The PDK used here is ASAP7 with modified .lib files: the timing, capacitance and power values were changed, while the .lef, .gds and wire RC files are unchanged. All results below are for the modified .lib, and differ from what the original PDK gives.

## config.mk

```make
export PLATFORM = asap7
export DESIGN_NAME = data_path_flat
export DESIGN_NICKNAME = d
export VERILOG_FILES = /design/src/rtl/data_path_if.sv /design/src/rtl/data_path.sv /design/src/flat_wrapper.sv
export SDC_FILE = /design/constraint.sdc
export NUM_CORES = 2
export LEC_CHECK = 0
export BC_NLDM_LIB_FILES = /design/modified/asap7sc7p5t_AO_RVT_FF_nldm_211120.lib /design/modified/asap7sc7p5t_INVBUF_RVT_FF_nldm_220122.lib /design/modified/asap7sc7p5t_OA_RVT_FF_nldm_211120.lib /design/modified/asap7sc7p5t_SIMPLE_RVT_FF_nldm_211120.lib /design/modified/asap7sc7p5t_SEQ_RVT_FF_nldm_220123.lib
export BUFFER_PORTS_ARGS = -buffer_cell BUFx2_ASAP7_75t_R
export CORE_MARGIN = 1.2
export CORE_UTILIZATION = 60
export CORNER = BC
export DETAILED_ROUTE_END_ITERATION = 10
export GPL_TIMING_DRIVEN = 0
export PLACE_DENSITY = 0.79
export SLEW_MARGIN = 40
export SYNTH_ARGS = -nofsm -noshare
export SYNTH_HDL_FRONTEND = slang
export SYNTH_SLANG_ARGS = --single-unit
export TNS_END_PERCENT = 30
```

## constraint.sdc

```tcl
# times in ps, capacitances in fF
create_clock -name clk -period 888 [get_ports clk]
set_input_delay 88.8 -clock clk [delete_from_list [all_inputs] [get_ports clk]]
set_output_delay 88.8 -clock clk [all_outputs]
set_load 2 [all_outputs]
```

## src/rtl/data_path_if.sv

```systemverilog
// Bus bundle between the control unit / load path and the execution datapath.
// Status flags exist only when DATAPATH_FLAGS_EN is defined.
interface data_path_if #(
   parameter int WIDTH = 32
);
   logic [WIDTH-1:0] ir;
   logic [WIDTH-1:0] data_in;
   logic             wEn;
   logic             registerFileSelect;
   logic [WIDTH-1:0] ra_data;
   logic [WIDTH-1:0] rb_data;
   logic [WIDTH-1:0] alu_out;
`ifdef DATAPATH_FLAGS_EN
   logic             zero;
   logic             neg;
   logic             carry;
   logic             ovf;
`endif

   modport master (
      output ir, data_in, wEn, registerFileSelect,
      input  ra_data, rb_data, alu_out
`ifdef DATAPATH_FLAGS_EN
      , zero, neg, carry, ovf
`endif
   );

   modport slave (
      input  ir, data_in, wEn, registerFileSelect,
      output ra_data, rb_data, alu_out
`ifdef DATAPATH_FLAGS_EN
      , zero, neg, carry, ovf
`endif
   );
endinterface

```

## src/rtl/data_path.sv

```systemverilog
// Execution datapath: 32-entry register file, operand-B mux, ALU, write-back mux.
// Optional status flags (zero/neg/carry/ovf) are built when DATAPATH_FLAGS_EN is defined.
module data_path #(
   parameter int WIDTH = 32
) (
   input  logic       clk,
   input  logic       rst_n,
   data_path_if.slave bus
);
   localparam logic [3:0] OP_ADD  = 4'b0000;
   localparam logic [3:0] OP_SUB  = 4'b0001;
   localparam logic [3:0] OP_AND  = 4'b1000;
   localparam logic [3:0] OP_OR   = 4'b1001;
   localparam logic [3:0] OP_XOR  = 4'b1010;
   localparam logic [3:0] OP_XNOR = 4'b1011;
   localparam logic [3:0] OP_SHL  = 4'b1100;
   localparam logic [3:0] OP_SHR  = 4'b1101;
   localparam logic [3:0] OP_SRA  = 4'b1110;

   logic             lit_sel;
   logic [3:0]       opcode;
   logic [4:0]       rc_addr;
   logic [4:0]       ra_addr;
   logic [4:0]       rb_addr;
   logic [WIDTH-1:0] lit_ext;
   logic [WIDTH-1:0] op_a;
   logic [WIDTH-1:0] op_b;
   logic [4:0]       shamt;
   logic [WIDTH-1:0] alu_res;
   logic [WIDTH-1:0] wb_data;
   logic             unused_ir_hi;

   logic [WIDTH-1:0] regs_q [32];
   logic [WIDTH-1:0] regs_d [32];

   assign lit_sel      = bus.ir[30];
   assign opcode       = bus.ir[29:26];
   assign rc_addr      = bus.ir[25:21];
   assign ra_addr      = bus.ir[20:16];
   assign rb_addr      = bus.ir[15:11];
   assign lit_ext      = {{(WIDTH-16){bus.ir[15]}}, bus.ir[15:0]};
   assign unused_ir_hi = |bus.ir[WIDTH-1:31];

   assign op_a  = regs_q[ra_addr];
   assign op_b  = lit_sel ? lit_ext : regs_q[rb_addr];
   assign shamt = op_b[4:0];

   always_comb begin
      alu_res = '0;
      case (opcode)
         OP_ADD:  alu_res = op_a + op_b;
         OP_SUB:  alu_res = op_a - op_b;
         OP_AND:  alu_res = op_a & op_b;
         OP_OR:   alu_res = op_a | op_b;
         OP_XOR:  alu_res = op_a ^ op_b;
         OP_XNOR: alu_res = ~(op_a ^ op_b);
         OP_SHL:  alu_res = op_a << shamt;
         OP_SHR:  alu_res = op_a >> shamt;
         OP_SRA:  alu_res = WIDTH'($signed(op_a) >>> shamt);
         default: alu_res = '0;
      endcase
   end

   assign wb_data     = bus.registerFileSelect ? bus.data_in : alu_res;
   assign bus.alu_out = alu_res;
   assign bus.ra_data = regs_q[ra_addr];
   assign bus.rb_data = regs_q[rb_addr];

   // wEn gates the address compare first so undefined ir bits cannot select a register.
   always_comb begin
      for (int i = 0; i < 32; i++) begin
         regs_d[i] = regs_q[i];
         if (bus.wEn && (rc_addr == 5'(i))) begin
            regs_d[i] = wb_data;
         end
      end
   end

   always_ff @(posedge clk or negedge rst_n) begin
      if (!rst_n) begin
         for (int i = 0; i < 32; i++) begin
            regs_q[i] <= '0;
         end
      end else begin
         for (int i = 0; i < 32; i++) begin
            regs_q[i] <= regs_d[i];
         end
      end
   end

`ifdef DATAPATH_FLAGS_EN
   // Unsigned wrap of the sum marks carry-out; a >= b unsigned means no borrow.
   always_comb begin
      bus.zero  = (alu_res == '0);
      bus.neg   = alu_res[WIDTH-1];
      bus.carry = 1'b0;
      bus.ovf   = 1'b0;
      case (opcode)
         OP_ADD: begin
            bus.carry = (alu_res < op_a);
            bus.ovf   = (op_a[WIDTH-1] == op_b[WIDTH-1]) && (alu_res[WIDTH-1] != op_a[WIDTH-1]);
         end
         OP_SUB: begin
            bus.carry = (op_a >= op_b);
            bus.ovf   = (op_a[WIDTH-1] != op_b[WIDTH-1]) && (alu_res[WIDTH-1] != op_a[WIDTH-1]);
         end
         default: begin
            bus.carry = 1'b0;
            bus.ovf   = 1'b0;
         end
      endcase
   end
`endif
endmodule

```

## src/flat_wrapper.sv

```systemverilog
// flat-port wrapper written by rule: the top's interface ports become plain ports
module data_path_flat 
#(
   parameter int WIDTH = 32
)
  (clk, rst_n, bus_ir, bus_data_in, bus_wEn, bus_registerFileSelect, bus_ra_data, bus_rb_data, bus_alu_out);
  data_path_if #(.WIDTH(WIDTH)) bus_i ();
  input  logic clk;
  input  logic rst_n;
  input wire logic [$bits(bus_i.ir)-1:0] bus_ir;
  input wire logic [$bits(bus_i.data_in)-1:0] bus_data_in;
  input wire logic [$bits(bus_i.wEn)-1:0] bus_wEn;
  input wire logic [$bits(bus_i.registerFileSelect)-1:0] bus_registerFileSelect;
  output wire logic [$bits(bus_i.ra_data)-1:0] bus_ra_data;
  output wire logic [$bits(bus_i.rb_data)-1:0] bus_rb_data;
  output wire logic [$bits(bus_i.alu_out)-1:0] bus_alu_out;
  assign bus_i.ir = bus_ir;
  assign bus_i.data_in = bus_data_in;
  assign bus_i.wEn = bus_wEn;
  assign bus_i.registerFileSelect = bus_registerFileSelect;
  assign bus_ra_data = bus_i.ra_data;
  assign bus_rb_data = bus_i.rb_data;
  assign bus_alu_out = bus_i.alu_out;
  data_path #(.WIDTH(WIDTH)) u_core (.clk(clk), .rst_n(rst_n), .bus(bus_i));
endmodule
```

## asap7_excerpts/config.mk

```make
# Excerpt of asap7/config.mk
# A value set with ?= is a default, which the design's own settings replace.
export DONT_USE_CELLS          = *x1p*_ASAP7* *xp*_ASAP7*
export DONT_USE_CELLS          += SDF* ICG*
export PLACE_DENSITY ?= 0.60
export MIN_ROUTING_LAYER       ?= M2
export MIN_CLK_ROUTING_LAYER   ?= M4
export MAX_ROUTING_LAYER       ?= M7
```

## asap7_excerpts/tech.lef

```lef
# Excerpt of asap7/lef/asap7_tech_1x_201209.lef
LAYER M2
  TYPE ROUTING ;
  DIRECTION HORIZONTAL ;
  WIDTH 0.018 ;
  PITCH 0.045 0.036 ;
END M2
LAYER M3
  TYPE ROUTING ;
  DIRECTION VERTICAL ;
  PITCH 0.036 ;
  WIDTH 0.018 ;
END M3
LAYER M4
  TYPE ROUTING ;
  DIRECTION HORIZONTAL ;
  PITCH 0.048 ;
  WIDTH 0.024 ;
END M4
LAYER M5
  TYPE ROUTING ;
  DIRECTION VERTICAL ;
  PITCH 0.048 ;
  WIDTH 0.024 ;
END M5
LAYER M6
  TYPE ROUTING ;
  DIRECTION HORIZONTAL ;
  PITCH 0.064 ;
  WIDTH 0.032 ;
END M6
LAYER M7
  TYPE ROUTING ;
  DIRECTION VERTICAL ;
  PITCH 0.064 ;
  WIDTH 0.032 ;
  TYPE ROUTING ;
  DIRECTION VERTICAL ;
END M7
# Excerpt of asap7/lef/asap7sc7p5t_28_R_1x_220121a.lef
SITE asap7sc7p5t
  CLASS CORE ;
  SIZE 0.054 BY 0.270 ;
END asap7sc7p5t
```

## asap7_excerpts/setRC.tcl

```tcl
# Excerpt of asap7/setRC.tcl
# kohm/um and fF/um, for estimates until the routed wires are extracted.
set_layer_rc -layer M2 -resistance 4.62311E-02 -capacitance 1.84542E-01
set_layer_rc -layer M3 -resistance 3.63251E-02 -capacitance 1.53955E-01
set_layer_rc -layer M4 -resistance 2.03083E-02 -capacitance 1.89434E-01
set_layer_rc -layer M5 -resistance 1.93005E-02 -capacitance 1.71593E-01
set_layer_rc -layer M6 -resistance 1.18619E-02 -capacitance 1.76146E-01
set_layer_rc -layer M7 -resistance 1.25311E-02 -capacitance 1.47030E-01
set_wire_rc -signal -resistance 3.23151E-02 -capacitance 1.73323E-01
set_wire_rc -clock -resistance 5.13971E-02 -capacitance 1.44549E-01
```

## asap7_excerpts/modified/cells.lib

```liberty
/* Modified .lib (not the original ASAP7 values) */
/* An excerpt, not the whole library; the values are the modified ones that the flow read. Cells:
   for some kinds of gate, the type with the most instances after synthesis. It also covers part of
   the worst setup path after layout. Delay tables are given for some arcs of that path, cut to the
   rows and columns near its slews and loads. The other tables are samples, cut to their first index
   points. All files have the units and conditions of the first. Everything else is left out. */
/* /design/modified/asap7sc7p5t_AO_RVT_FF_nldm_211120.lib (modified) */
library (asap7sc7p5t_AO_RVT_FF_nldm_211120) {
  delay_model : table_lookup;
  capacitive_load_unit (1,ff);
  leakage_power_unit : "1pW";
  time_unit : "1ps";
  voltage_unit : "1V";
  nom_voltage : 0.77;
  lu_table_template (delay_template_7x7_x1) {
    variable_1 : input_net_transition;
    variable_2 : total_output_net_capacitance;
  }
  power_lut_template (power_template_7x7_x1) {
    variable_1 : input_transition_time;
    variable_2 : total_output_net_capacitance;
  }
  cell (AO21x1_ASAP7_75t_R) {
    area : 0.08748;
    leakage_power () {
      value : 114.821;
    }
    pin (Y) {
      direction : output;
      function : "(A1 * A2) + (B)";
      internal_power () {
        related_pin : "B";
        when : "(!A1 * !A2)";
        rise_power (power_template_7x7_x1) {
          index_1 ("5, 10");
          index_2 ("0.72, 1.44, 2.88");
          values ( \
            "0.201792, 0.211285, 0.219518", \
            "0.192103, 0.199914, 0.208436" \
          );
        }
      }
    }
    pin (A1) {
      direction : input;
      capacitance : 0.663409;
      rise_capacitance : 0.663409;
      fall_capacitance : 0.654409;
    }
    pin (A2) {
      direction : input;
      capacitance : 0.678565;
      rise_capacitance : 0.678565;
      fall_capacitance : 0.678381;
    }
    pin (B) {
      direction : input;
      capacitance : 0.678875;
      rise_capacitance : 0.670695;
      fall_capacitance : 0.678875;
    }
  }
  cell (AO21x2_ASAP7_75t_R) {
    area : 0.10206;
    pin (Y) {
      direction : output;
      function : "(A1 * A2) + (B)";
      timing () {
        related_pin : "A2";
        timing_sense : positive_unate;
        timing_type : combinational;
        cell_fall (delay_template_7x7_x1) {
          index_1 ("10, 20, 40");
          index_2 ("5.76, 11.52");
          values ( \
            "27.3667, 35.3721", \
            "30.6854, 38.6512", \
            "36.1918, 44.3408" \
          );
        }
      }
    }
    pin (A1) {
      direction : input;
      capacitance : 0.663009;
      rise_capacitance : 0.663009;
      fall_capacitance : 0.65581;
    }
    pin (A2) {
      direction : input;
      capacitance : 0.680047;
      rise_capacitance : 0.679966;
      fall_capacitance : 0.680047;
    }
    pin (B) {
      direction : input;
      capacitance : 0.680318;
      rise_capacitance : 0.672619;
      fall_capacitance : 0.680318;
    }
  }
}
/* /design/modified/asap7sc7p5t_INVBUF_RVT_FF_nldm_220122.lib (modified) */
library (asap7sc7p5t_INVBUF_RVT_FF_nldm_211120) {
  lu_table_template (delay_template_7x7_x1) {
    variable_1 : input_net_transition;
    variable_2 : total_output_net_capacitance;
  }
  cell (BUFx2_ASAP7_75t_R) {
    area : 0.0729;
    leakage_power () {
      value : 221.795;
    }
    pin (Y) {
      direction : output;
      function : "A";
      timing () {
        related_pin : "A";
        timing_sense : positive_unate;
        timing_type : combinational;
        cell_fall (delay_template_7x7_x1) {
          index_1 ("5, 10, 20, 40, 80");
          index_2 ("2.88, 5.76, 11.52, 23.04");
          values ( \
            "16.5418, 20.5863, 27.9448, 42.211", \
            "18.2798, 22.2932, 29.6495, 43.9315", \
            "21.6022, 25.6184, 32.93, 47.2041", \
            "26.7791, 30.9323, 38.3399, 52.6323", \
            "33.992, 38.2595, 45.8722, 60.1267" \
          );
        }
      }
    }
    pin (A) {
      direction : input;
      capacitance : 0.519338;
      rise_capacitance : 0.519338;
      fall_capacitance : 0.519035;
    }
  }
  cell (INVx1_ASAP7_75t_R) {
    area : 0.04374;
    leakage_power () {
      value : 68.1679;
    }
    pin (Y) {
      direction : output;
      function : "!A";
      timing () {
        related_pin : "A";
        timing_sense : negative_unate;
        timing_type : combinational;
        cell_rise (delay_template_7x7_x1) {
          index_1 ("5, 10, 20");
          index_2 ("0.72, 1.44");
          values ( \
            "5.81731, 8.02926", \
            "7.47277, 9.91282", \
            "9.81556, 13.0567" \
          );
        }
      }
    }
    pin (A) {
      direction : input;
      capacitance : 0.622182;
      rise_capacitance : 0.622147;
      fall_capacitance : 0.622182;
    }
  }
}
/* /design/modified/asap7sc7p5t_OA_RVT_FF_nldm_211120.lib (modified) */
library (asap7sc7p5t_OA_RVT_FF_nldm_211120) {
  lu_table_template (delay_template_7x7_x1) {
    variable_1 : input_net_transition;
    variable_2 : total_output_net_capacitance;
  }
  power_lut_template (power_template_7x7_x1) {
    variable_1 : input_transition_time;
    variable_2 : total_output_net_capacitance;
  }
  cell (OA211x2_ASAP7_75t_R) {
    area : 0.11664;
    leakage_power () {
      value : 160.41;
    }
    pin (Y) {
      direction : output;
      function : "(A1 * B * C) + (A2 * B * C)";
      timing () {
        related_pin : "A2";
        timing_sense : positive_unate;
        timing_type : combinational;
        cell_fall (delay_template_7x7_x1) {
          index_1 ("10, 20");
          index_2 ("1.44, 2.88, 5.76");
          values ( \
            "37.4564, 41.8863, 49.1235", \
            "42.3206, 46.7509, 53.9088" \
          );
        }
      }
      internal_power () {
        related_pin : "C";
        when : "(!A1 * A2 * B)";
        rise_power (power_template_7x7_x1) {
          index_1 ("5, 10, 20");
          index_2 ("1.44, 2.88, 5.76");
          values ( \
            "0.348294, 0.357399, 0.371413", \
            "0.345064, 0.353861, 0.367996", \
            "0.341055, 0.348487, 0.352822" \
          );
        }
      }
    }
    pin (A1) {
      direction : input;
      capacitance : 0.443756;
      rise_capacitance : 0.440044;
      fall_capacitance : 0.443756;
    }
    pin (A2) {
      direction : input;
      capacitance : 0.467744;
      rise_capacitance : 0.467455;
      fall_capacitance : 0.467744;
    }
    pin (B) {
      direction : input;
      capacitance : 0.358354;
      rise_capacitance : 0.358354;
      fall_capacitance : 0.352839;
    }
    pin (C) {
      direction : input;
      capacitance : 0.366754;
      rise_capacitance : 0.366754;
      fall_capacitance : 0.360096;
    }
  }
}
/* /design/modified/asap7sc7p5t_SIMPLE_RVT_FF_nldm_211120.lib (modified) */
library (asap7sc7p5t_SIMPLE_RVT_FF_nldm_250407) {
  lu_table_template (delay_template_7x7) {
    variable_1 : input_net_transition;
    variable_2 : total_output_net_capacitance;
  }
  cell (AND2x2_ASAP7_75t_R) {
    area : 0.08748;
    cell_leakage_power : 167.243;
    leakage_power () {
      value : 167.243;
    }
    pin (Y) {
      direction : output;
      function : "(A * B)";
      timing () {
        related_pin : "B";
        timing_sense : positive_unate;
        timing_type : combinational;
        cell_fall (delay_template_7x7) {
          index_1 ("10, 20, 40");
          index_2 ("11.52, 23.04, 46.08");
          values ( \
            "38.9159, 57.2591, 93.6957", \
            "43.2558, 61.6043, 98.0763", \
            "50.2275, 68.5794, 105.05" \
          );
        }
      }
    }
    pin (A) {
      direction : input;
      capacitance : 0.537251;
      rise_capacitance : 0.537251;
      fall_capacitance : 0.526524;
    }
    pin (B) {
      direction : input;
      capacitance : 0.54816;
      rise_capacitance : 0.547332;
      fall_capacitance : 0.54816;
    }
  }
  cell (MAJx2_ASAP7_75t_R) {
    area : 0.13122;
    cell_leakage_power : 262.118;
    leakage_power () {
      value : 262.118;
    }
    pin (Y) {
      direction : output;
      function : "(A * B) + (A * C) + (B * C)";
      timing () {
        related_pin : "A";
        timing_sense : positive_unate;
        timing_type : combinational;
        cell_rise (delay_template_7x7) {
          index_1 ("5, 10, 20");
          index_2 ("1.44, 2.88, 5.76");
          values ( \
            "29.4726, 34.0324, 41.8329", \
            "32.0341, 36.5869, 44.3684", \
            "37.1012, 41.6404, 49.4037" \
          );
        }
      }
    }
    pin (A) {
      direction : input;
      capacitance : 0.653488;
      rise_capacitance : 0.653488;
      fall_capacitance : 0.653185;
    }
    pin (B) {
      direction : input;
      capacitance : 1.23819;
      rise_capacitance : 1.22725;
      fall_capacitance : 1.23819;
    }
    pin (C) {
      direction : input;
      capacitance : 1.06629;
      rise_capacitance : 1.06376;
      fall_capacitance : 1.06629;
    }
  }
  cell (NAND2x1_ASAP7_75t_R) {
    area : 0.08748;
    cell_leakage_power : 119.027;
    leakage_power () {
      value : 119.027;
    }
    pin (Y) {
      direction : output;
      function : "(!A) + (!B)";
      timing () {
        related_pin : "A";
        timing_sense : negative_unate;
        timing_type : combinational;
        cell_rise (delay_template_7x7) {
          index_1 ("5, 10");
          index_2 ("0.72, 1.44");
          values ( \
            "12.7181, 16.0018", \
            "15.4061, 18.7094" \
          );
        }
      }
    }
    pin (A) {
      direction : input;
      capacitance : 0.766076;
      rise_capacitance : 0.766076;
      fall_capacitance : 0.74217;
    }
    pin (B) {
      direction : input;
      capacitance : 0.76719;
      rise_capacitance : 0.766047;
      fall_capacitance : 0.76719;
    }
  }
  cell (NOR2x1_ASAP7_75t_R) {
    area : 0.08748;
    cell_leakage_power : 89.4522;
    leakage_power () {
      value : 89.4522;
    }
    pin (Y) {
      direction : output;
      function : "(!A * !B)";
    }
    pin (A) {
      direction : input;
      capacitance : 1.14391;
      rise_capacitance : 1.10539;
      fall_capacitance : 1.14391;
    }
    pin (B) {
      direction : input;
      capacitance : 1.1594;
      rise_capacitance : 1.1594;
      fall_capacitance : 1.15734;
    }
  }
  cell (NOR3x2_ASAP7_75t_R) {
    area : 0.2916;
    pin (Y) {
      direction : output;
      function : "(!A * !B * !C)";
      timing () {
        related_pin : "A";
        timing_sense : negative_unate;
        timing_type : combinational;
        cell_fall (delay_template_7x7) {
          index_1 ("20, 40");
          index_2 ("1.44, 2.88, 5.76");
          values ( \
            "18.6537, 23.2498, 30.7474", \
            "23.4247, 29.3666, 39.0892" \
          );
        }
      }
    }
    pin (A) {
      direction : input;
      capacitance : 3.04549;
      rise_capacitance : 3.04549;
      fall_capacitance : 3.03445;
    }
    pin (B) {
      direction : input;
      capacitance : 2.97721;
      rise_capacitance : 2.8731;
      fall_capacitance : 2.97721;
    }
    pin (C) {
      direction : input;
      capacitance : 2.76347;
      rise_capacitance : 2.65117;
      fall_capacitance : 2.76347;
    }
  }
  cell (OR3x1_ASAP7_75t_R) {
    area : 0.08748;
    cell_leakage_power : 168.183;
    leakage_power () {
      value : 168.183;
    }
    pin (Y) {
      direction : output;
      function : "(A) + (B) + (C)";
      timing () {
        related_pin : "B";
        timing_sense : positive_unate;
        timing_type : combinational;
        cell_fall (delay_template_7x7) {
          index_1 ("10, 20, 40");
          index_2 ("1.44, 2.88, 5.76");
          values ( \
            "22.3759, 26.544, 33.7925", \
            "24.5299, 28.7068, 35.9554", \
            "28.0548, 32.3685, 39.7482" \
          );
        }
      }
    }
    pin (A) {
      direction : input;
      capacitance : 0.562178;
      rise_capacitance : 0.562178;
      fall_capacitance : 0.561122;
    }
    pin (B) {
      direction : input;
      capacitance : 0.527341;
      rise_capacitance : 0.517256;
      fall_capacitance : 0.527341;
    }
    pin (C) {
      direction : input;
      capacitance : 0.55579;
      rise_capacitance : 0.54452;
      fall_capacitance : 0.55579;
    }
  }
  cell (TIEHIx1_ASAP7_75t_R) {
    area : 0.04374;
    cell_leakage_power : 2.16212;
    leakage_power () {
      value : 2.16212;
    }
    pin (H) {
      direction : output;
      function : "1";
    }
  }
  cell (XNOR2x2_ASAP7_75t_R) {
    area : 0.16038;
    cell_leakage_power : 294.837;
    leakage_power () {
      value : 294.837;
    }
    pin (Y) {
      direction : output;
      function : "(A * B) + (!A * !B)";
      timing () {
        related_pin : "A";
        timing_sense : non_unate;
        timing_type : combinational;
        cell_rise (delay_template_7x7) {
          index_1 ("40, 80");
          index_2 ("1.44, 2.88");
          values ( \
            "29.7736, 32.2929", \
            "34.4207, 36.9459" \
          );
        }
      }
    }
    pin (A) {
      direction : input;
      capacitance : 1.03895;
      rise_capacitance : 1.0328;
      fall_capacitance : 1.03895;
    }
    pin (B) {
      direction : input;
      capacitance : 0.973766;
      rise_capacitance : 0.973766;
      fall_capacitance : 0.881488;
    }
  }
}
/* /design/modified/asap7sc7p5t_SEQ_RVT_FF_nldm_220123.lib (modified) */
library (asap7sc7p5t_SEQ_RVT_FF_nldm_220123) {
  lu_table_template (delay_template_7x7) {
    variable_1 : input_net_transition;
    variable_2 : total_output_net_capacitance;
  }
  power_lut_template (passive_power_template_7x1) {
    variable_1 : input_transition_time;
  }
  cell (DFFASRHQNx1_ASAP7_75t_R) {
    area : 0.37908;
    leakage_power () {
      value : 287.913;
    }
    pin (QN) {
      direction : output;
      function : "IQN";
      timing () {
        related_pin : "CLK";
        timing_sense : non_unate;
        timing_type : rising_edge;
        cell_rise (delay_template_7x7) {
          index_1 ("5, 10");
          index_2 ("0.72, 1.44, 2.88");
          values ( \
            "51.7215, 56.6661, 64.8276", \
            "53.8426, 58.8014, 66.9668" \
          );
        }
      }
    }
    pin (CLK) {
      direction : input;
      capacitance : 0.442774;
      rise_capacitance : 0.442774;
      fall_capacitance : 0.442603;
      internal_power () {
        when : "(!D * !RESETN * !SETN * !QN)";
        rise_power (passive_power_template_7x1) {
          index_1 ("5, 10");
          values ( \
            "0.56865, 0.560422" \
          );
        }
      }
    }
    pin (D) {
      direction : input;
      capacitance : 0.548618;
      rise_capacitance : 0.548618;
      fall_capacitance : 0.54605;
    }
    pin (RESETN) {
      direction : input;
      capacitance : 0.70656;
      rise_capacitance : 0.70656;
      fall_capacitance : 0.704267;
    }
    pin (SETN) {
      direction : input;
      capacitance : 1.02472;
      rise_capacitance : 1.02266;
      fall_capacitance : 1.02472;
    }
    ff (IQN,IQNN) {
      clear : "!SETN";
      clocked_on : "CLK";
      next_state : "!D";
      preset : "!RESETN";
    }
  }
}
```

Results with the modified .lib:
[After elaboration in Yosys (flattened, before gate mapping)]
Cells that the tools add are included.
W data, S select, Z words.
Storage, ports and cells
  register bits: 1024
  input bits: 68
  output and inout bits: 96
  word-level logic and storage cells: 127
Cells by class
  add/sub/neg operators: 2
  magnitude comparators: 2
  eq/ne operators: 39
  shift-type cells: 3
  muxes and demuxes: 9
  bitwise operators: 6
  reduce and logical (&&, ||, !) cells: 34
Operator list (number)
  $bmux W32 S5: 2
  $pmux W32 S9: 1
  $mux W32: 6
  $eq A5 B5 Y1 const B: 16
  $eq A5 B4 Y1 const B: 8
  $add A32 B32 Y32: 1
  $and A32 B32 Y32: 1
  $logic_and A1 B1 Y1: 32
  $not A32 Y32: 1
  $or A32 B32 Y32: 1
  $shl A32 B5 Y32: 1
  $shr A32 B5 Y32: 1
  $sshr A32 B5 Y32: 1
  $sub A32 B32 Y32: 1
  $xor A32 B32 Y32: 1
  $eq A4 B4 Y1 const B: 7
  $eq A5 B3 Y1 const B: 4
  $ge A6 B6 Y1 const B: 2
  $not A5 Y6: 2
  $eq A5 B2 Y1 const B: 2
  $eq A5 B1 Y1 const B: 1
  $logic_not A5 Y1: 1
  $eq A4 B1 Y1 const B: 1
  $logic_not A4 Y1: 1

[Logic depth before layout (Yosys ltp)]
  depth in word-level cells: 9
  gate-level depth with buffers: 25
  gate-level depth less buffers: 20

[Least setup slack after synthesis]
OpenSTA, ideal clock, no wires.
  path type: input port to output port
  start point: in bus_ir[13]
  end point: out bus_alu_out[30]
  data arrival time: 709.7 ps
  data required time: 799.2 ps
  slack: 89.5 ps
  cell stages on the path: 23
  buffers on the path: 4
  cells stage by stage: BUFx6f > NOR2x2 > BUFx3 > OA211x2 > AO21x1 > OA21x2 > OR5x1 > BUFx2 > NAND2x1 > OR2x2 > INVx1 > FAx1 > MAJx2 > MAJx2 > AO32x1 > AOI221x1 > AO211x2 > AND2x2 > OR4x1 > NAND3x1 > AOI211x1 > INVx1 > BUFx3
Between the ends
  longest elaborated chain between the ends: 8
  elaborated cells between the ends (all ways): 15
  classes of those cells: add/sub (2); shift (3); mux (5); bitwise (5)
Ends and longest elaborated chain
  from (decl): line flat_wrapper.sv:10  | input wire logic [$bits(bus_i.ir)-1:0] bus_ir;
  $not A5 Y6 (not written as such): line data_path.sv:45  | assign op_b = lit_sel ? lit_ext : regs_q[rb_addr];
  $bmux W32 S5: line data_path.sv:45
  $mux W32 (not written as such) (2 in series): line data_path.sv:45
  $mux W32 *: line data_path.sv:45
  parallel branches: the longest is 2 deep, another holds $sub A32 B32 Y32
  $pmux W32 S9 *: line data_path.sv:50  | case (opcode)
  to (decl): line flat_wrapper.sv:16  | output wire logic [$bits(bus_i.alu_out)-1:0] bus_alu_out;
Every way passes the cells marked *. The select of a mux whose other input is x is not followed.

[Worst setup path in the final report]
  start point: in bus_ir[17]
  end point: out bus_alu_out[27]
Between the ends
  longest elaborated chain between the ends: 7
  elaborated cells between the ends (all ways): 14
  classes of those cells: add/sub (2); shift (3); mux (4); bitwise (5)
Ends and longest elaborated chain
  $not A5 Y6 (not written as such) *: line data_path.sv:44  | assign op_a = regs_q[ra_addr];
  $bmux W32 S5 *: line data_path.sv:44
  $mux W32 (not written as such) * (2 in series): line data_path.sv:44
  parallel branches: the longest is 2 deep, another holds $sub A32 B32 Y32
  $pmux W32 S9 *: line data_path.sv:50
Marks and branches as above.

[The excerpt's cells in the synthesized netlist]
Cells by type
  AO21x1: number 1597, total area 139.706 sq um
  DFFASRHQNx1: number 1024, total area 388.178 sq um
  NAND2x1: number 1010, total area 88.355 sq um
  OA211x2: number 869, total area 101.360 sq um
  AND2x2: number 804, total area 70.334 sq um
  BUFx2: number 761, total area 55.477 sq um
  INVx1: number 702, total area 30.705 sq um
  NOR2x1: number 654, total area 57.212 sq um
  OR3x1: number 363, total area 31.755 sq um
  XNOR2x2: number 66, total area 10.585 sq um
  MAJx2: number 36, total area 4.724 sq um
  AO21x2: number 16, total area 1.633 sq um
  NOR3x2: number 1, total area 0.292 sq um
  TIEHIx1: number 1, total area 0.044 sq um
  other types (41): number 1289, total area 146.077 sq um
  total: number 9193, total area 1126.436 sq um

[Slew, load and delay along the final worst setup path]
With extracted wires. A load is pins plus wire; the timer also models wire resistance, so a delay can differ from the table's value at that load.
Start of the path
  path type: input port to output port
  input arrival: 88.8 ps
Arcs
  BUFx2: arc A to Y, edge in and out fall to fall, wire delay to the input 0.0 ps, input transition 0.1 ps, output load 5.45 fF, cell delay 17.1 ps, arrival at the output 106.0 ps
  BUFx2: arc A to Y, edge in and out fall to fall, wire delay to the input 3.0 ps, input transition 21.3 ps, output load 12.39 fF, cell delay 31.5 ps, arrival at the output 140.4 ps
  BUFx2: arc A to Y, edge in and out fall to fall, wire delay to the input 6.8 ps, input transition 44.2 ps, output load 15.92 fF, cell delay 36.5 ps, arrival at the output 183.6 ps
  BUFx2: arc A to Y, edge in and out fall to fall, wire delay to the input 14.7 ps, input transition 67.5 ps, output load 19.24 fF, cell delay 50.6 ps, arrival at the output 248.9 ps
  BUFx2: arc A to Y, edge in and out fall to fall, wire delay to the input 6.3 ps, input transition 62.1 ps, output load 19.59 fF, cell delay 48.1 ps, arrival at the output 303.3 ps
  BUFx2: arc A to Y, edge in and out fall to fall, wire delay to the input 0.8 ps, input transition 62.3 ps, output load 18.64 fF, cell delay 47.9 ps, arrival at the output 352.0 ps
  AO21x1: arc A1 to Y, edge in and out fall to fall, wire delay to the input 8.4 ps, input transition 63.1 ps, output load 2.20 fF, cell delay 33.9 ps, arrival at the output 394.4 ps
  OA211x2: arc A2 to Y, edge in and out fall to fall, wire delay to the input 0.4 ps, input transition 17.4 ps, output load 0.56 fF, cell delay 38.3 ps, arrival at the output 433.1 ps
  OR3x1: arc B to Y, edge in and out fall to fall, wire delay to the input 0.0 ps, input transition 16.0 ps, output load 3.43 fF, cell delay 28.9 ps, arrival at the output 462.1 ps
  AND2x2: arc B to Y, edge in and out fall to fall, wire delay to the input 0.7 ps, input transition 23.1 ps, output load 11.61 fF, cell delay 41.4 ps, arrival at the output 504.2 ps
  XNOR2x2: arc A to Y, edge in and out fall to rise, wire delay to the input 4.3 ps, input transition 49.6 ps, output load 2.87 fF, cell delay 33.3 ps, arrival at the output 541.8 ps
  AND3x2: arc C to Y, edge in and out rise to rise, wire delay to the input 0.3 ps, input transition 15.4 ps, output load 5.15 fF, cell delay 39.2 ps, arrival at the output 581.2 ps
  NOR3x2: arc A to Y, edge in and out rise to fall, wire delay to the input 0.5 ps, input transition 30.6 ps, output load 5.01 fF, cell delay 32.7 ps, arrival at the output 614.4 ps
  OA211x2: arc C to Y, edge in and out fall to fall, wire delay to the input 0.5 ps, input transition 46.5 ps, output load 2.19 fF, cell delay 67.4 ps, arrival at the output 682.3 ps
  OR3x1: arc A to Y, edge in and out fall to fall, wire delay to the input 0.6 ps, input transition 21.9 ps, output load 2.54 fF, cell delay 27.7 ps, arrival at the output 710.6 ps
  AO21x2: arc A2 to Y, edge in and out fall to fall, wire delay to the input 0.2 ps, input transition 17.6 ps, output load 6.10 fF, cell delay 29.4 ps, arrival at the output 740.2 ps
  AO21x1: arc A2 to Y, edge in and out fall to fall, wire delay to the input 1.7 ps, input transition 23.6 ps, output load 2.14 fF, cell delay 24.5 ps, arrival at the output 766.4 ps
  XNOR2x2: arc B to Y, edge in and out fall to rise, wire delay to the input 0.2 ps, input transition 16.1 ps, output load 1.11 fF, cell delay 25.3 ps, arrival at the output 791.9 ps
  AO21x1: arc A2 to Y, edge in and out rise to rise, wire delay to the input 0.1 ps, input transition 8.8 ps, output load 0.65 fF, cell delay 14.7 ps, arrival at the output 806.7 ps
  BUFx2: arc A to Y, edge in and out rise to rise, wire delay to the input 0.1 ps, input transition 8.7 ps, output load 2.15 fF, cell delay 15.9 ps, arrival at the output 822.7 ps
End of the path
  data arrival time: 822.9 ps
  data required time: 799.2 ps
  slack: -23.7 ps

Results with the modified .lib:
==> metrics.txt <==
DR DRC count 0; Setup-failing EPs final 4; largest fanout of any net on the critical path 10; maximum clock rate 1100 MHz; area enclosed by the die boundary roughly 2100 um^2; Crit path arrival time 823 ps; initial cell density of the core 60.7%; cell with the most instances on the worst path BUFx2_ASAP7_75t_R; worst path bufs/invs 7; Synth async-reset ratio between 90% and 100%; worst-case setup slack after placement -99.9 ps; FP Rows 159; Largest delay share family, worst path buffers and inverters; routability-driven placement congestion ratio a little over 0.8; combinational power share 39.5%; Top-Level Pins 164; Data required, critical path 799 ps; sum of routed wire length over all layers 55,800 um; category of the worst setup path launch point input port; flip-flop count of the largest register after layout ~1,000; violations in the final reports setup timing; routed length per instance 5.11 um; maximum number of pins on one net before global-route repair 86; number of standard cells in the layout, taps in and fillers out 10,900; clk sinks 1,024; number of detailed-routing iterations run before antenna repair 8; clock latency on the worst-skew pair 91 ps; proportion of layout cells with a drive suffix above 1 33.3%; total track usage 30.2%; maximum resistive drop on vdd between 0.003 and 0.004 V; post-layout power approximately 9.3 mW; crit path cell chain BUFx2 -> BUFx2 -> BUFx2 -> BUFx2 -> BUFx2 -> BUFx2 -> AO21x1 -> OA211x2 -> OR3x1 -> AND2x2 -> XNOR2x2 -> AND3x2 -> NOR3x2 -> OA211x2 -> OR3x1 -> AO21x2 -> AO21x1 -> XNOR2x2 -> AO21x1 -> BUFx2; most frequent standard cell in the layout excluding fill and tap cells AO21x1_ASAP7_75t_R; number of vias per cell after detailed routing 10.5; clock buffers created by TritonCTS 56; Rel. slew slack between 20% and 30%; register area share after synthesis 34.5%; Total Negative Setup Slacks -51.6 ps; final max-slew violation count 0; final std cell area, no fill 1240 um^2; average size of a mapped cell 0.123 um^2; YS warnings 1; final-report hold violation count 0; wire length of the first global-routing pass 71,200 um; part of the power in registers between 40% and 50%; endpoint kind of the worst setup timing path primary output; leakage dissipation ~1300 nW; hold buffers post-CTS 0; slowest stage cell on the critical path OA211x2_ASAP7_75t_R; synthesis-stage register bit count about 1,000; highest-count cells in the layout ignoring fill and taps AO21x1_ASAP7_75t_R, DFFASRHQNx1_ASAP7_75t_R, TIEHIx1_ASAP7_75t_R; register with the highest flop count u_core.regs_q; Max H-tree Level 2; portion of total power attributed to the clock network 19.4%; synthesized instance count roughly 9,000; dominant synthesized flop cell DFFASRHQNx1_ASAP7_75t_R; switching pwr 2.53 mW; post-route setup slack -23.7 ps; CTS tree built; P&R area growth vs syn 9.79%; Vert. Die Dim 45.7 um; HPWL Detailed 41,300 um; CTS root buf BUFx16f_ASAP7_75t_R; measured slew at the worst slew-check pin 225 ps; result of the run finished with violations; area of the mapped netlist ~1100 um^2; type of the worst setup path in -> out; Top Registers u_core.regs_q (1024); post-layout net count 10,500; Worst path max stage delay between 60 and 70 ps; switching power share of the total between 20% and 30%; Chip Width 45.7 um; Netlist cell types 55; Ant. Diodes 0; utilization of the core after routing 66.6%; initial drt markers roughly 4,900; count of port buffers added during placement 156; detailed-route via count approximately 110k; Max clock buf depth 3; max-cap violations 0; instance area at placement 1200 um^2; via count of the first global-routing pass between 90,000 and 100k; Tcrit/Tclk final 103%; smallest hold slack approximately 7.4 ps; internal power contribution 6.78 mW; power per cell area 7530 nW/um^2; minimum clock period after layout a little over 900 ps; core area around 1900 um^2; overflow left after global routing 0; # fillers 10,000; Routed Antenna Nets 0; cell total after placement 10,800; Worst Skew 17.1 ps; clock transition at the register clock pins on the worst setup and hold paths after CTS 17 ps; type of the most critical hold path in -> async
-- worst register-to-register path: stages (launching register included) --
cell and delay (ps):
DFFASRHQNx1_ASAP7_75t_R 78, NAND2x1_ASAP7_75t_R 17, OA211x2_ASAP7_75t_R 50, AO21x1_ASAP7_75t_R 23
OA21x2_ASAP7_75t_R 38, OR5x2_ASAP7_75t_R 51, AOI22x1_ASAP7_75t_R 44, AND4x2_ASAP7_75t_R 61
AND3x1_ASAP7_75t_R 38, OA31x2_ASAP7_75t_R 51, NOR2x2_ASAP7_75t_R 35, NAND3x1_ASAP7_75t_R 40
AO211x2_ASAP7_75t_R 31, AO21x1_ASAP7_75t_R 22, AND4x1_ASAP7_75t_R 35, OR4x1_ASAP7_75t_R 14
OA21x2_ASAP7_75t_R 44, BUFx2_ASAP7_75t_R 45, OA21x2_ASAP7_75t_R 46
-- area by class of cell --
cell class / count / area [um^2] / area share (%)
multi-input cells: 6602 / 643 / 52.0
flip-flops and latches: 1024 / 388 / 31.4
plain buffers: 860 / 67.1 / 5.42
tie cells: 1024 / 44.8 / 3.62
inverters: 703 / 30.8 / 2.49
clock buffers: 81 / 29.9 / 2.41
repair buffers: 200 / 18.7 / 1.51
well taps: 398 / 11.6 / 0.938
clock inverters: 24 / 2.68 / 0.217
-- timing repair --
item,CTS,global route
gates resized for setup,63,59
pin swaps,20,18
setup buffers,18,12
setup endpoints to repair,8,3
-- power by group through the flow --
stage | logic (mW) | registers [mW] | clock network, mW
after floorplan | 3.00 | 3.80 | 0
after global routing | 3.69 | 3.83 | 1.81
after detailed placement | 3.52 | 3.87 | 0
final | 3.68 | 3.83 | 1.81
after CTS | 3.54 | 3.81 | 1.76
after global placement | 3.47 | 4.02 | 0
-- path summary, 6_finish.rpt --
path	startpoint	to	slack, ps	cells after the start
setup / recovery	bus_ir[17]	bus_alu_out[27]	-24	20
min in group clk	bus_data_in[25]	u_core.regs_q[121]$_DFFE_PN0P_	57	4
hold / removal	rst_n	u_core.regs_q[604]$_DFFE_PN0P_	7	2
setup reg to reg	u_core.regs_q[672]$_DFFE_PN0P_	u_core.regs_q[280]$_DFFE_PN0P_	104	18
max in group asynchronous	rst_n	u_core.regs_q[452]$_DFFE_PN0P_	542	7
hold reg to reg	u_core.regs_q[1017]$_DFFE_PN0P_	u_core.regs_q[1017]$_DFFE_PN0P_	65	2
-- routing by layer --
layer	vias to the layer above	share of wire (%)	track usage (%)	wire (um)
M3	18300	39	51.8	22000
M7	-	0.30	0.504	170
M5	1262	12	20.0	6670
M2	56700	20	53.0	11200
M4	4890	25	26.1	14100
M6	69	2.9	1.55	1610
M1	33000	-	-	-
-- cell families after synthesis --
kind of cell | synth area share [%]
other | 0.00388
buffers and inverters | 8.56
flip-flops | 34.5
adder cells (fa/ha/maj) | 0.437
AO/OA/AOI/OAI | 29.1
AND/OR/NAND/NOR | 26.0
XOR/XNOR | 1.47
-- synth_stat cells (3+ instances only) --
cell	n	area share, %
AO21x1_ASAP7_75t_R	1597	12
DFFASRHQNx1_ASAP7_75t_R	1024	34
NAND2x1_ASAP7_75t_R	1010	7.8
OA211x2_ASAP7_75t_R	869	9.0
AND2x2_ASAP7_75t_R	804	6.2
BUFx2_ASAP7_75t_R	761	4.9
INVx1_ASAP7_75t_R	702	2.7
NOR2x1_ASAP7_75t_R	654	5.1
OR3x1_ASAP7_75t_R	363	2.8
OA21x2_ASAP7_75t_R	336	3.0
AND3x1_ASAP7_75t_R	180	1.4
OR2x2_ASAP7_75t_R	100	0.78
AO32x1_ASAP7_75t_R	81	0.84
OR4x1_ASAP7_75t_R	78	0.71
BUFx3_ASAP7_75t_R	76	0.59
OAI21x1_ASAP7_75t_R	70	0.72
XNOR2x2_ASAP7_75t_R	66	0.94
AO221x1_ASAP7_75t_R	65	0.84
MAJx2_ASAP7_75t_R	36	0.42
OR5x1_ASAP7_75t_R	35	0.36
AND4x1_ASAP7_75t_R	34	0.31
AOI21x1_ASAP7_75t_R	34	0.35
XOR2x2_ASAP7_75t_R	32	0.46
BUFx6f_ASAP7_75t_R	18	0.23
AO21x2_ASAP7_75t_R	16	0.14
AOI211x1_ASAP7_75t_R	15	0.23
AO211x2_ASAP7_75t_R	14	0.29
AO22x1_ASAP7_75t_R	13	0.15
AOI221x1_ASAP7_75t_R	13	0.24
AO31x2_ASAP7_75t_R	11	0.23
OA31x2_ASAP7_75t_R	11	0.21
NAND3x1_ASAP7_75t_R	10	0.14
AOI22x1_ASAP7_75t_R	9	0.12
BUFx4f_ASAP7_75t_R	8	0.083
NOR3x1_ASAP7_75t_R	7	0.10
AND5x1_ASAP7_75t_R	5	0.052
AO222x2_ASAP7_75t_R	5	0.078
XNOR2x1_ASAP7_75t_R	5	0.078
OA22x2_ASAP7_75t_R	4	0.052
AO33x2_ASAP7_75t_R	3	0.039
Note: power is estimated with default switching activity, not from simulation.
